<file path="config.mk">
export PLATFORM = ihp-sg13g2
export DESIGN_NAME = grf_mp
export DESIGN_NICKNAME = d
export VERILOG_FILES = /design/src/rtl/grf_mp.sv
export SDC_FILE = /design/constraint.sdc
export NUM_CORES = 2
export LEC_CHECK = 0
export BUFFER_PORTS_ARGS = -buffer_cell sg13g2_buf_2
export CORE_ASPECT_RATIO = 1.1
export CORE_MARGIN = 18
export CORE_UTILIZATION = 57
export CTS_CLUSTER_SIZE = 6
export DETAILED_ROUTE_END_ITERATION = 12
export PLACE_DENSITY_LB_ADDON = 0.2
export SLEW_MARGIN = 20
export SYNTH_ARGS = -nofsm -noshare
export SYNTH_HDL_FRONTEND = slang
export SYNTH_SLANG_ARGS = --single-unit
</file>
<file path="constraint.sdc">
create_clock -name clk -period 2.1 [get_ports clk]
set_input_delay 0.21 -clock clk [delete_from_list [all_inputs] [get_ports clk]]
set_output_delay 0.21 -clock clk [all_outputs]
set_load 0.01 [all_outputs]
</file>
<file path="src/rtl/grf_mp.sv">
// Register file with two prioritised write ports, optional write-to-read bypass and a pending-write scoreboard.
// Reads, rd_busy and iss_ready are combinational; writes land in 1 cycle; issue is gated only by iss_ready.
module grf_mp #(
    parameter int DATA_W = 32,
    parameter int ADDR_W = 5,
    parameter int NRD    = 2,
    parameter int BYPASS = 1
) (
    input  logic                    clk,
    input  logic                    reset,
    input  logic [NRD*ADDR_W-1:0]   rd_addr,
    output logic [NRD*DATA_W-1:0]   rd_data,
    output logic [NRD-1:0]          rd_busy,
    input  logic                    wr0_en,
    input  logic [ADDR_W-1:0]       wr0_addr,
    input  logic [DATA_W-1:0]       wr0_data,
    input  logic                    wr0_clr,
    input  logic                    wr1_en,
    input  logic [ADDR_W-1:0]       wr1_addr,
    input  logic [DATA_W-1:0]       wr1_data,
    input  logic                    wr1_clr,
    input  logic                    iss_en,
    input  logic [ADDR_W-1:0]       iss_addr,
    output logic                    iss_ready
);

    localparam int NREG = 2**ADDR_W;

    logic [DATA_W-1:0] mem_q [NREG];
    logic [DATA_W-1:0] mem_d [NREG];
    logic [1:0]        cnt_q [NREG];
    logic [1:0]        cnt_d [NREG];
    logic [1:0]        dec   [NREG];
    logic              clr0;
    logic              clr1;
    logic              inc;
    logic [2:0]        sum;
    logic              uflow;

    // Pending count left after this cycle's retirements, floored at zero.
    function automatic logic [1:0] net_cnt(input logic [1:0] c, input logic [1:0] d);
        return (c > d) ? 2'(c - d) : 2'd0;
    endfunction

    assign clr0 = wr0_en & wr0_clr;
    assign clr1 = wr1_en & wr1_clr;

    always_comb begin
        for (int r = 0; r < NREG; r++) begin
            dec[r] = 2'(clr0 && (wr0_addr == ADDR_W'(r))) + 2'(clr1 && (wr1_addr == ADDR_W'(r)));
        end
    end

    // A full counter can still accept an issue when a retirement lands in the same cycle.
    assign iss_ready = (iss_addr == '0) || (cnt_q[iss_addr] != 2'd3) || (dec[iss_addr] != 2'd0);

    always_comb begin
        inc   = 1'b0;
        sum   = 3'd0;
        uflow = 1'b0;
        for (int r = 0; r < NREG; r++) begin
            inc = iss_en && iss_ready && (iss_addr == ADDR_W'(r));
            sum = {1'b0, cnt_q[r]} + {2'b00, inc};
            if (r == 0) begin
                cnt_d[r] = 2'd0;
            end else if (sum < {1'b0, dec[r]}) begin
                cnt_d[r] = 2'd0;
                uflow    = 1'b1;
            end else if ((sum - {1'b0, dec[r]}) > 3'd3) begin
                cnt_d[r] = 2'd3;
            end else begin
                cnt_d[r] = 2'(sum - {1'b0, dec[r]});
            end
        end
    end

    always_comb begin
        for (int r = 0; r < NREG; r++) begin
            mem_d[r] = mem_q[r];
            if (r != 0) begin
                if (wr0_en && (wr0_addr == ADDR_W'(r))) mem_d[r] = wr0_data;
                if (wr1_en && (wr1_addr == ADDR_W'(r))) mem_d[r] = wr1_data;
            end
        end
    end

    always_ff @(posedge clk or negedge reset) begin
        if (!reset) begin
            for (int r = 0; r < NREG; r++) begin
                mem_q[r] <= '0;
                cnt_q[r] <= 2'd0;
            end
        end else begin
            for (int r = 0; r < NREG; r++) begin
                mem_q[r] <= mem_d[r];
                cnt_q[r] <= cnt_d[r];
            end
        end
    end

    for (genvar k = 0; k < NRD; k++) begin : g_rd
        logic [ADDR_W-1:0] a;
        logic [DATA_W-1:0] d;

        assign a = rd_addr[k*ADDR_W +: ADDR_W];

        always_comb begin
            d = mem_q[a];
            if (BYPASS != 0) begin
                if (wr0_en && (wr0_addr == a)) d = wr0_data;
                if (wr1_en && (wr1_addr == a)) d = wr1_data;
            end
            if (a == '0) d = '0;
        end

        assign rd_data[k*DATA_W +: DATA_W] = d;
        assign rd_busy[k] = (a != '0) &&
                            ((BYPASS != 0) ? (net_cnt(cnt_q[a], dec[a]) != 2'd0) : (cnt_q[a] != 2'd0));
    end

    // Retiring more writes than were issued means the pipeline lost track of a destination.
    a_no_underflow: assert property (@(posedge clk) disable iff (!reset) !uflow);

endmodule

</file>
==> impl_metrics.toml <==
[timing]
max_slew_margin_pct = 73.7
rsz0062_at_grt = "true"
setup_viol = 2
finalClockSkew_ns = 0.00976
hold_viol_final = 0
drv_slew = 0
fin_ws_ns = -0.0718
finalCriticalPeriod_ns = 2.17
finalCritPeriodShare_pct = 103
hold_ws_ns = 0.0920
drv_fanout = 2
timing.fmax_mhz = 460
worst_pin_slew_ns = 0.659

[finish]
mostFrequentLayoutCells = "buf_1, a21oi_1, dfrbpq_1"
nets = 9223
drive_above_1_share_pct = 13.5
areaGrowthSynthToFinish_pct = 18.5
final_util_pct = 68.2
layout_commonest_cell = "buf_1"

[grt]
overflow = 0
antenna_found_initial = 6
grt_pass1_vias = 65800
grt_use_total_pct = 18.1
grt_max_degree = 17
grt_pass1_wl_um = 563000

[yosys]
yosys.area.top_type_share_pct = 38.1
netlist_instances = 7770
synth.avg_cell_area_sq_um = 17.4
synth_cell_types = 36
synth_area_sq_um = 135000
yosysTopAreaCell = "dfrbpq_1"
synthTopCellsByArea = "dfrbpq_1, mux4_1, mux2_1"
yosysSeqAreaShare_pct = 38.1
synthFlopType = "dfrbpq_1"
ys.warnings.count = 1
syn_nets = 7866
ys_ff_latch = 1054

[die]
start_util_pct = 57.6
die_y_um = 547
die_area_sq_um = 274000
coreArea_sq_um = 235000
die_x_um = 501
row_count = 134
num_io_pins = 163
nWellTaps = 0

[setup_path]
slowest_delay_ns = 0.23
crit_fanout = 8
start_kind = "input pin"
cp_data_arrival_time_ns = 1.96
cp-end-kind = "output port"
worstSetupPathType = "input pin to output port"
cp_slowest_cell = "mux4_1"
path_cells = "buf_4 > nand2b_1 > buf_1 > buf_1 > nor3_1 > buf_4 > nand3_1 > mux4_1 > mux2_1 > nand2_1 > nand3b_1 > nand4_1 > a21oi_1 > nor2_1 > nor2_2 > buf_2"
required_ns = 1.89

[job]
drv_cap = 0

[clock_network]
h-tree-depth = 5
root_buffer = "buf_16"
clock-sinks = 1054
clkSlewWorstSetupHoldPaths_ns = 0.02
cts_tree = "done"
clk_latency_ns = 0.45
cts_buffer_depth = 4
cts_buffers = 225

[pwr]
ir_drop_mv = 7.77
power_leakage_uw = 5.97
power_density_nw_per_um2 = 473

[routing]
drt-initial-drc-count = 6346
drc_errors = 0
wirelength_um = 397000
metal2_length_um = 181000
ant_nets = 0
dr_total_vias = 69300
drt-pass1-iter-count = 5
avgViaCountPerCell = 7.58
post_drt_wl_per_cell_um = 43.4
metal3WireLength_um = 177000
wl_metal4_um = 37500

[place]
gp_congestion = 0.600
hpwl_um = 303000
port_buffers = 162

[outcome]
violations = "max-fanout violations, negative setup slack"
status = "finished with violations"

[worst_hold_path]
min_path_type = "input pin to flip-flop"
==> registers in the layout (all words and copies together), names as in the netlist <==
signal and count:
mem_q 992, cnt_q 62
==> layout make-up <==
type / instances / area, sq um
timing repair buffer: 2235 / 22300
sequential: 1054 / 51700
clock inverter: 1 / 7.26
antenna: 1 / 5.44
fill: 10600 / 74700
inverter: 56 / 308
multi-input combinational: 5555 / 75200
clock buffer: 241 / 10900
==> synthesized netlist by cell type, types with 2 or more instances <==
master	instances
a21o_1	13
a21oi_1	1202
a221oi_1	74
a22oi_1	24
and2_1	110
and3_1	14
and4_1	2
buf_1	954
buf_16	5
buf_2	98
buf_4	25
buf_8	23
dfrbpq_1	1054
inv_1	55
mux2_1	914
mux4_1	562
nand2_1	446
nand2b_1	36
nand3_1	73
nand3b_1	15
nand4_1	44
nor2_1	643
nor2_2	6
nor2b_1	631
nor3_1	110
nor3_2	18
nor4_1	8
nor4_2	5
o21ai_1	466
or2_1	30
or3_1	12
or4_1	2
xnor2_1	59
xor2_1	35
==> final timing paths <==
path	from	endpoint	slack, ns	cells after the start
worst max-delay path	wr0_addr[4]	rd_busy[0]	-0.07	16
worst min-delay path	wr0_data[30]	mem_q[414]$_DFFE_PN0P_	0.09	3
worst max register to register	cnt_q[21]$_DFF_PN0_	cnt_q[0]$_DFF_PN0_	0.14	13
worst min register to register	cnt_q[14]$_DFF_PN0_	cnt_q[15]$_DFF_PN0_	0.32	2
max in group asynchronous	reset	mem_q[437]$_DFFE_PN0P_	0.76	6
min in group asynchronous	reset	mem_q[720]$_DFFE_PN0P_	0.44	2
==> stage by stage <==
stage / TNS, ns / instances / instance area [sq um] / setup slack [ns] / power (uW)
floorplan: 0 / 7770 / 135000 / 0.120 / 46700
global placement: -34.42 / 8769 / 147000 / -0.682 / 50400
detailed placement: -40.28 / 8771 / 147000 / -0.685 / 51000
CTS: -0.0292 / 9106 / 159000 / -0.0157 / 75100
global route: -0.357 / 9142 / 160000 / -0.152 / 78000
finish: -0.0973 / 9143 / 160000 / -0.0718 / 76000
==> report_power, final <==
group	total, uW	switching [uW]	internal, uW
Clock	24200	7530	16700
Sequential	36700	2820	33900
Combinational	15000	6320	8690
Total	76000	16700	59300
==> cell families (layout without fill, tap and decap cells) <==
| logic type | after synthesis | count (layout) | share of synthesized area [%] |
|---|---|---|---|
| compound gates | 1779 | 1779 | 12.3 |
| other cells | 0 | 1 | 0 |
| xor+xnor | 94 | 94 | 1.01 |
| mux | 1476 | 1476 | 28.1 |
| simple gates | 2206 | 2206 | 13.7 |
| flops | 1054 | 1054 | 38.1 |
| buf+inv | 1161 | 2533 | 6.83 |
==> what timing repair did <==
item,CTS,global route
hold buffers,54,1
hold endpoints to repair,115,1
setup endpoints to repair,70,61
gates resized for setup,54,200
pin swaps,17,77
setup buffers,40,43
gates cloned,0,0
==> per-layer routing <==
layer | track usage, % | up-vias | part of all wire, %
Metal3 | 28.9 | 4024 | 45
Metal1 | - | 31800 | -
Metal5 | 0.109 | - | 0.41
Metal2 | 42.3 | 33300 | 46
Metal4 | 2.45 | 125 | 9.5
==> critical path, delay by kind of cell <==
kind,cells,cell delay (ns)
AOI/OAI and AO/OA,1,0.06
buffers and inverters,5,0.55
and+or+nand+nor,8,0.80
muxes,2,0.36
Note: power is estimated with default switching activity, not from simulation.
